===== config.mk =====
export PLATFORM = ihp-sg13g2
export DESIGN_NAME = maxmin4_seq_sorter_flat
export DESIGN_NICKNAME = d
export VERILOG_FILES = /design/src/rtl/maxmin4_seq_sorter_if.sv /design/src/rtl/maxmin4_seq_sorter.sv /design/src/flat_wrapper.sv
export SDC_FILE = /design/constraint.sdc
export NUM_CORES = 1
export LEC_CHECK = 0
export BUFFER_PORTS_ARGS = -buffer_cell sg13g2_buf_2
export CAP_MARGIN = 25
export CORE_UTILIZATION = 50
export CTS_CLUSTER_DIAMETER = 200
export DETAILED_ROUTE_END_ITERATION = 16
export GPL_ROUTABILITY_DRIVEN = 1
export GPL_TIMING_DRIVEN = 0
export PLACE_DENSITY = 0.71
export SYNTH_ARGS = -nofsm -noshare
export SYNTH_HDL_FRONTEND = slang
export SYNTH_SLANG_ARGS = --single-unit
export TNS_END_PERCENT = 10

===== constraint.sdc =====
create_clock -name clk -period 2.15 [get_ports clk]
set_input_delay 0.3225 -clock clk [delete_from_list [all_inputs] [get_ports clk]]
set_output_delay 0.3225 -clock clk [all_outputs]
set_load 0.005 [all_outputs]

===== src/rtl/maxmin4_seq_sorter_if.sv =====
// rtl/maxmin4_seq_sorter_if.sv - operand/result handshake bundle for maxmin4_seq_sorter
//
// Purpose: groups the producer-side and consumer-side handshakes and data of the
// four-operand sequential sorter.
// Signals:
//   in_valid/in_ready  : operand set handshake (producer -> sorter)
//   A,B,C,D            : operands 0..3, WIDTH-bit unsigned
//   out_valid/out_ready: result handshake (sorter -> consumer)
//   max,midH,midL,min  : sorted result, non-increasing
//   busy               : sorter is in SORT or DONE
// Modports: master = producer/consumer side, slave = sorter side.
interface maxmin4_seq_sorter_if #(
    parameter int WIDTH = 8
);
    logic             in_valid;
    logic             in_ready;
    logic [WIDTH-1:0] A;
    logic [WIDTH-1:0] B;
    logic [WIDTH-1:0] C;
    logic [WIDTH-1:0] D;
    logic             out_valid;
    logic             out_ready;
    logic [WIDTH-1:0] max;
    logic [WIDTH-1:0] midH;
    logic [WIDTH-1:0] midL;
    logic [WIDTH-1:0] min;
    logic             busy;

    modport master (
        output in_valid, A, B, C, D, out_ready,
        input  in_ready, out_valid, max, midH, midL, min, busy
    );

    modport slave (
        input  in_valid, A, B, C, D, out_ready,
        output in_ready, out_valid, max, midH, midL, min, busy
    );
endinterface


===== src/rtl/maxmin4_seq_sorter.sv =====
// rtl/maxmin4_seq_sorter.sv - four-operand sorter sharing one compare-exchange unit
//
// Purpose: loads A..D into slots s0..s3, then runs a 5-step sorting network
// (0,1) (2,3) (0,2) (1,3) (1,2) on a single compare-exchange unit, one step per
// clock, leaving s0>=s1>=s2>=s3. Result is held until the consumer accepts it.
// Ports:
//   clk   : rising-edge clock
//   rst_n : asynchronous active-low reset
//   bus   : slave side of maxmin4_seq_sorter_if (operand and result handshakes,
//           sorted outputs driven straight from the slot registers, busy)
module maxmin4_seq_sorter #(
    parameter int WIDTH = 8
) (
    input  logic                   clk,
    input  logic                   rst_n,
    maxmin4_seq_sorter_if.slave    bus
);
    typedef enum logic [1:0] {
        IDLE = 2'd0,
        SORT = 2'd1,
        DONE = 2'd2
    } state_t;

    state_t           r_state;
    state_t           w_next_state;
    logic [2:0]       r_step;
    logic [WIDTH-1:0] r_slot [4];

    logic [1:0]       w_i;
    logic [1:0]       w_j;
    logic             w_swap;
    logic             w_accept;

    assign w_accept = (r_state == IDLE) && bus.in_valid;

    // Pair selection for the current network step; the larger value moves to
    // the lower slot index.
    always_comb begin
        w_i = 2'd1;
        w_j = 2'd2;
        case (r_step)
            3'd0: begin w_i = 2'd0; w_j = 2'd1; end
            3'd1: begin w_i = 2'd2; w_j = 2'd3; end
            3'd2: begin w_i = 2'd0; w_j = 2'd2; end
            3'd3: begin w_i = 2'd1; w_j = 2'd3; end
            default: begin w_i = 2'd1; w_j = 2'd2; end
        endcase
    end

    // Strict compare: equal values are left in place.
    assign w_swap = (r_slot[w_j] > r_slot[w_i]);

    always_ff @(posedge clk or negedge rst_n) begin
        if (!rst_n) begin
            r_state <= IDLE;
        end else begin
            r_state <= w_next_state;
        end
    end

    always_comb begin
        w_next_state = r_state;
        case (r_state)
            IDLE: if (w_accept) w_next_state = SORT;
            SORT: if (r_step == 3'd4) w_next_state = DONE;
            DONE: if (bus.out_ready) w_next_state = IDLE;
            default: w_next_state = IDLE;
        endcase
    end

    // Slot and step datapath. Only the two selected slots are written in SORT;
    // slots keep the last result through DONE and IDLE until a new load.
    always_ff @(posedge clk or negedge rst_n) begin
        if (!rst_n) begin
            r_step <= 3'd0;
            for (int k = 0; k < 4; k++) begin
                r_slot[k] <= '0;
            end
        end else begin
            case (r_state)
                IDLE: begin
                    if (w_accept) begin
                        r_slot[0] <= bus.A;
                        r_slot[1] <= bus.B;
                        r_slot[2] <= bus.C;
                        r_slot[3] <= bus.D;
                        r_step    <= 3'd0;
                    end
                end
                SORT: begin
                    if (w_swap) begin
                        r_slot[w_i] <= r_slot[w_j];
                        r_slot[w_j] <= r_slot[w_i];
                    end
                    if (r_step != 3'd4) begin
                        r_step <= r_step + 3'd1;
                    end
                end
                default: begin
                end
            endcase
        end
    end

    assign bus.in_ready  = (r_state == IDLE);
    assign bus.out_valid = (r_state == DONE);
    assign bus.busy      = (r_state != IDLE);
    assign bus.max       = r_slot[0];
    assign bus.midH      = r_slot[1];
    assign bus.midL      = r_slot[2];
    assign bus.min       = r_slot[3];
endmodule


===== src/flat_wrapper.sv =====
// flat-port wrapper written by rule: the top's interface ports become plain ports
module maxmin4_seq_sorter_flat 
#(
    parameter int WIDTH = 8
)
  (clk, rst_n, bus_in_valid, bus_A, bus_B, bus_C, bus_D, bus_out_ready, bus_in_ready, bus_out_valid, bus_max, bus_midH, bus_midL, bus_min, bus_busy);
  maxmin4_seq_sorter_if #(.WIDTH(WIDTH)) bus_i ();
  input  logic clk;
  input  logic rst_n;
  input wire logic [$bits(bus_i.in_valid)-1:0] bus_in_valid;
  input wire logic [$bits(bus_i.A)-1:0] bus_A;
  input wire logic [$bits(bus_i.B)-1:0] bus_B;
  input wire logic [$bits(bus_i.C)-1:0] bus_C;
  input wire logic [$bits(bus_i.D)-1:0] bus_D;
  input wire logic [$bits(bus_i.out_ready)-1:0] bus_out_ready;
  output wire logic [$bits(bus_i.in_ready)-1:0] bus_in_ready;
  output wire logic [$bits(bus_i.out_valid)-1:0] bus_out_valid;
  output wire logic [$bits(bus_i.max)-1:0] bus_max;
  output wire logic [$bits(bus_i.midH)-1:0] bus_midH;
  output wire logic [$bits(bus_i.midL)-1:0] bus_midL;
  output wire logic [$bits(bus_i.min)-1:0] bus_min;
  output wire logic [$bits(bus_i.busy)-1:0] bus_busy;
  assign bus_i.in_valid = bus_in_valid;
  assign bus_i.A = bus_A;
  assign bus_i.B = bus_B;
  assign bus_i.C = bus_C;
  assign bus_i.D = bus_D;
  assign bus_i.out_ready = bus_out_ready;
  assign bus_in_ready = bus_i.in_ready;
  assign bus_out_valid = bus_i.out_valid;
  assign bus_max = bus_i.max;
  assign bus_midH = bus_i.midH;
  assign bus_midL = bus_i.midL;
  assign bus_min = bus_i.min;
  assign bus_busy = bus_i.busy;
  maxmin4_seq_sorter #(.WIDTH(WIDTH)) u_core (.clk(clk), .rst_n(rst_n), .bus(bus_i));
endmodule

==> metrics.md, run 1 <==
| Metric | Value |
|---|---|
| DIE AREA | `22,100 um2` |
| Drt first pass iters | `5` |
| # rows | `29` |
| Area Overhead vs Synth | `27.8%` |
| Core region area | `12,400 um2` |
| Antenna Nets Post-Route | `0` |
| CP endpoint kind | `register` |
| Clk_skew | `8.22 ps` |
| Crit-path most repeated cell | `buf_8` |
| Top area cells in the synthesized netlist | `dfrbpq_1 (28%), a22oi_1 (8.1%), o21ai_1 (6.9%)` |
| FMAX | `0.479 GHz` |
| Worst-Margin Slew | `730 ps` |
| Gr usage total | `12.5%` |
| Kind of cell adding the most delay to the critical path | `buffers and inverters` |
| Num Clock Sinks | `37` |
| Worst-path cell chain | `buf_4 > buf_8 > buf_8 > buf_4 > a22oi_1 > o21ai_1 > buf_1 > buf_1 > a21oi_1 > a21o_1 > a22oi_1 > buf_4 > buf_8 > buf_8 > mux2_1 > nor4_2` |
| Fin. Hold Viols | `0` |
| Nets@finish | `691` |
| Hold_buf cts | `0` |
| Die Span X | `149 um` |
| Mapped Area | `6460 um2` |
| Dpl cells | `612` |
| Max FO, Critical Path | `8` |
| Yosys Warn Count | `1` |
| Number of port buffers | `70` |
| Most used DFF post-synth | `dfrbpq_1` |
| Slowest CP cell | `dfrbpq_2` |
| CP Launch Type | `register` |
| Boundary Pins | `71` |
| Sequential share of the synthesized area | `28.1%` |
| Global-route wire length before repair | `30,700 um` |
| Tap cells | `0` |
| Initial drt markers | `470` |
| Worst Setup Slack, final | `60.5 ps` |
| Worst rel slew slack | `70.9%` |
| MaxCap Viol Count | `0` |
| Synth area leader | `dfrbpq_1` |
| Required time of the worst setup path | `2250 ps` |
| Worst Path Class, Setup | `reg -> reg` |
| Largest net degree at the start of global routing | `9` |
| Commonest non-fill, non-tap cell in the layout | `buf_2` |
| Area after DPL | `7420 um2` |
| Vias in the first global route | `4,386` |
| Commonest cells after routing, fill and taps aside | `buf_2 (90), buf_1 (66), o21ai_1 (49), a22oi_1 (48), and2_1 (43)` |
| Status | `finished, final reports clean` |
| CP max stage delay | `210 ps` |
| Min Tclk post-route | `2090 ps` |
| CP arrival | `2190 ps` |
| Skew-Pair Late Insertion Delay | `240 ps` |
| Via count | `4,547` |
| Design area | `8260 um2` |
| Synthesized area per cell | `13.0 um2` |
| Post-DP HPWL | `15,900 um` |
| Clock Tree Buf Depth | `2` |
| Buf/Inv on CP | `9` |
| Dpl ws | `-811 ps` |
| Post-Layout Cell Count | `656` |
| Residual DRC | `0` |
| Netlist cell types | `31` |
| Max-fanout violation count | `0` |
| CTS Buf Count | `9` |
| Die Span Y | `149 um` |
| Hold_ws | `275 ps` |
| Syn_nets | `534` |
| Final setup viols | `0` |
| Top cell type's share of synthesized area | `28.1%` |
| Syn Inst Count | `498` |
| H-Tree Level Count | `3` |
| Initial antenna violation count | `0` |
| Hold Crit Class | `in -> reg` |
| Clock transition at the registers of the reported paths | `50 ps` |
| CTS tree | `done` |
| Gpl congestion | `0.582` |
| Global route overflow | `0` |
| Avg WL per Cell | `31.5 um` |
| Final Max Tran Viols | `0` |
| Final worst path period share | `97.2%` |
| Filler cell count | `662` |
| Seq cells post-synth | `37` |
| Antenna Cells | `0` |
| Vias per std cell | `6.93` |
| Routed wire length | `20,700 um` |
| Initial core utilization | `52.0%` |
| Layout cell share with drive strength beyond 1 | `24.1%` |
| Clock Root Buffer | `buf_4` |
-- layer usage --
| metal | routed length (um) | track usage (%) |
|---|---|---|
| Metal5 | 42 | 0 |
| Metal4 | 2240 | 1.44 |
| Metal2 | 9480 | 30.7 |
| Metal3 | 8930 | 19.4 |
-- worst paths after layout --
kind                                    startpoint  cells after the start  slack, ps                  to
worst max-delay path              u_core.r_step[1]                     16         60   u_core.bus.max[1]
worst min-delay path                 bus_out_ready                      3        280   u_core.r_state[1]
worst max register to register    u_core.r_step[1]                     16         60   u_core.bus.max[1]
worst min register to register  u_core.bus.midH[6]                      2        430  u_core.bus.midH[6]
max in group asynchronous                    rst_n                      4       1120   u_core.bus.max[0]
min in group asynchronous                    rst_n                      2        470  u_core.bus.midL[6]
-- area by class of cell --
class	instances	area, um2	share of cell area (%)
multi-input cells	392	4060	49.1
clock inverters	3	16.3	0.198
flip-flops and latches	37	1820	22.0
repair buffers	146	1540	18.7
inverters	24	131	1.58
plain buffers	45	564	6.83
clock buffers	9	131	1.58
-- sequential cells by signal, indices dropped and copies added, names as in the netlist --
name,count
u_core.bus.max,8
u_core.bus.midH,8
u_core.bus.midL,8
u_core.bus.min,8
u_core.r_state,2
u_core.r_step,3
-- repair_timing --
item,CTS,global route
setup buffers,22,14
resized for setup,52,27
pin swaps,16,14
endpoints found under the setup margin,32,32
-- worst min-delay path, stage by stage --
cell and delay (ps):
buf_2 50, nor3_1 30, a21o_1 70
-- logic make-up after synthesis --
logic type	count (synthesis)	share of synthesized area [%]
AOI/OAI and AO/OA	134	22.0
DFF	37	28.1
buffers and inverters	69	10.0
xor gates and xnor gates	8	1.80
and+or+nand+nor	242	35.9
muxes	8	2.25
-- per-stage QoR --
step	utilization (%)	TNS, ps
after global placement	57.1	0
final	66.5	0
after CTS	63.9	-0.225
after floorplan	-	0
after global routing	66.5	-48.0
after detailed placement	59.7	-20870
-- Yosys cell counts (8+ instances only) --
master / count
buf_1: 23
dfrbpq_1: 37
nor2b_1: 21
nor2_1: 31
a21o_1: 13
a221oi_1: 13
nand2_1: 31
a21oi_1: 11
nand3_1: 32
nand3b_1: 17
inv_1: 24
mux2_1: 8
and2_1: 43
nor4_2: 9
nand2b_1: 14
o21ai_1: 49
a22oi_1: 48
nor3_1: 17
buf_4: 9
Power of run 1 is not shown: default switching activity piles up to over one toggle a cycle in this logic, so the estimate is an artifact.
==> run 2, diff against run 1 <==
--- a/config.mk
+++ b/config.mk
@@ -13,6 +13,7 @@
 export GPL_ROUTABILITY_DRIVEN = 1
 export GPL_TIMING_DRIVEN = 0
 export PLACE_DENSITY = 0.71
+export REMOVE_ABC_BUFFERS = 1
 export SYNTH_ARGS = -nofsm -noshare
 export SYNTH_HDL_FRONTEND = slang
 export SYNTH_SLANG_ARGS = --single-unit
==> run 2 against run 1 <==
Compared with the run above: worst setup slack lost 22 ps; sequential cell count is the same; via count shrank 1.2%; wire length shrank 8.4%; first-iteration DRC count shrank 10%; cell area shrank 2.7%; worst hold slack gained 7.2 ps; die area is the same; highest routed layer unchanged.
==> metrics.md, run 2 (synthesized netlist as in run 1, its figures left out) <==
| Metric | Value |
|---|---|
| Post-DP HPWL | `13,900 um` |
| CP max stage delay | `240 ps` |
| Gr usage total | `11.2%` |
| # rows | `29` |
| Antenna Cells | `0` |
| CP Launch Type | `register` |
| H-Tree Level Count | `3` |
| CTS tree | `done` |
| Layout cell share with drive strength beyond 1 | `22.5%` |
| Required time of the worst setup path | `2270 ps` |
| Largest net degree at the start of global routing | `9` |
| Avg WL per Cell | `29.0 um` |
| Via count | `4,491` |
| Worst rel slew slack | `79.9%` |
| Num Clock Sinks | `37` |
| R2R cell count | `16` |
| MaxCap Viol Count | `0` |
| Grt peak-use layer | `Metal2` |
| Metal3 Usage GRT | `16.3%` |
| FMAX | `0.474 GHz` |
| Worst-path cell chain | `buf_8 > buf_16 > nor2_2 > buf_1 > a22oi_1 > o21ai_1 > buf_1 > a21oi_1 > a21oi_1 > a21o_1 > a22oi_1 > buf_2 > buf_8 > buf_16 > nand2b_2 > a21o_1` |
| Status | `finished, final reports clean` |
| Worst Path Class, Setup | `reg -> reg` |
| Routed wire length | `19,000 um` |
| DIE AREA | `22,100 um2` |
| Number of port buffers | `70` |
| Area Overhead vs Synth | `24.3%` |
| Commonest cells after routing, fill and taps aside | `buf_2 (87), buf_1 (79), o21ai_1 (49), a22oi_1 (48), and2_1 (43)` |
| Clock transition at the registers of the reported paths | `50 ps` |
| Final worst path period share | `98.2%` |
| Commonest non-fill, non-tap cell in the layout | `buf_2` |
| Core region area | `12,400 um2` |
| Boundary Pins | `71` |
| Final setup viols | `0` |
| Global-route wire length before repair | `28,100 um` |
| Reg2Reg Launch Point | `u_core.r_step[2]` |
| CTS Buf Count | `9` |
| Final Max Tran Viols | `0` |
| Global route overflow | `0` |
| CP endpoint kind | `register` |
| Clk_skew | `9.22 ps` |
| RSZ-0062 raised after global routing | `true` |
| Die Span Y | `149 um` |
| Critical Path End | `u_core.bus.min[0]` |
| Antenna Nets Post-Route | `0` |
| R2r setup slk | `40 ps` |
| Metal2 Use GR | `28.5%` |
| Clock Root Buffer | `buf_4` |
| Skew-Pair Late Insertion Delay | `230 ps` |
| Max FO, Critical Path | `7` |
| Residual DRC | `0` |
| Clock Tree Buf Depth | `2` |
| Die Span X | `149 um` |
| Fin. Hold Viols | `0` |
| Initial core utilization | `52.0%` |
| Max-fanout violation count | `0` |
| Hold_buf cts | `0` |
| GR Util Metal4 | `1.65%` |
| Min Tclk post-route | `2110 ps` |
| Filler cell count | `641` |
| Final cell utilization of the core | `64.7%` |
| CP arrival | `2230 ps` |
| Tap cells | `0` |
| Gpl congestion | `0.508` |
| CP startpoint | `u_core.r_step[2]` |
| Worst-Margin Slew | `504 ps` |
| Hold Crit Class | `in -> reg` |
| Vias in the first global route | `4,056` |
| Vias per std cell | `6.87` |
| Initial drt markers | `422` |
| Nets@finish | `689` |
| Slowest CP cell | `o21ai_1` |
| Initial antenna violation count | `0` |
| Drt first pass iters | `5` |
| Worst r2r dst | `u_core.bus.min[0]` |
-- run 2: cell count changes in the layout (fill, tap and decap cells not counted), moves of 2 or more --
| cell | previous run | this run |
|---|---|---|
| a21oi_1 | 9 | 11 |
| buf_8 | 20 | 13 |
| buf_1 | 66 | 79 |
| buf_16 | 4 | 2 |
| inv_1 | 27 | 24 |
| buf_4 | 20 | 17 |
| inv_2 | 0 | 3 |
| a21oi_2 | 2 | 0 |
| buf_2 | 90 | 87 |
-- run 2: metrics by stage --
stage | instances | TNS (ps) | worst slack [ps] | cell area [um2] | hold WS (ps)
after CTS | 621 | 0 | 0.547 | 7580 | 275
final | 654 | 0 | 38.9 | 8030 | 283
after global routing | 654 | -1090 | -65.2 | 8030 | 266
after detailed placement | 588 | -21220 | -826 | 7050 | 399
after global placement | 523 | -58840 | -2330 | 6580 | 393
after floorplan | 453 | -22180 | -827 | 5940 | 361
-- run 2: worst min path at each step --
stage	start	end	cells after the start
finish	bus_out_ready	u_core.r_state[1]	3
global route	bus_out_ready	u_core.r_state[1]	3
CTS	bus_out_ready	u_core.r_state[1]	3
detailed placement	u_core.bus.midH[6]	u_core.bus.midH[6]	2
global placement	u_core.bus.midH[6]	u_core.bus.midH[6]	2
floorplan	u_core.bus.midH[4]	u_core.bus.midH[4]	2
-- run 2: metal layers --
metal	vias to the layer above	wire, um
Metal1	2127	-
Metal2	2006	8890
Metal3	350	7780
Metal4	8	2240
Metal5	-	49
-- run 2: layout make-up --
class | instances | area [um2] | share of cell area, %
sequential | 37 | 1820 | 22.6
clock buffer | 9 | 131 | 1.63
clock inverter | 3 | 16.3 | 0.203
inverter | 24 | 136 | 1.69
multi-input combinational | 392 | 4060 | 50.5
timing repair buffer | 189 | 1880 | 23.4
-- run 2: critical path: cells and delay by family, from the launching register on --
kind,cells,cell delay (ps)
AO/OA/AOI/OAI,7,800
buffers and inverters,7,740
flip-flops,1,220
AND/OR/NAND/NOR,2,250
-- run 2: repair_timing --
action	4_1_cts	5_1_grt
pin swaps	12	22
setup endpoints to repair	32	32
setup buffers	22	34
gates resized for setup	62	29
Power of run 2 is left out for the same reason.
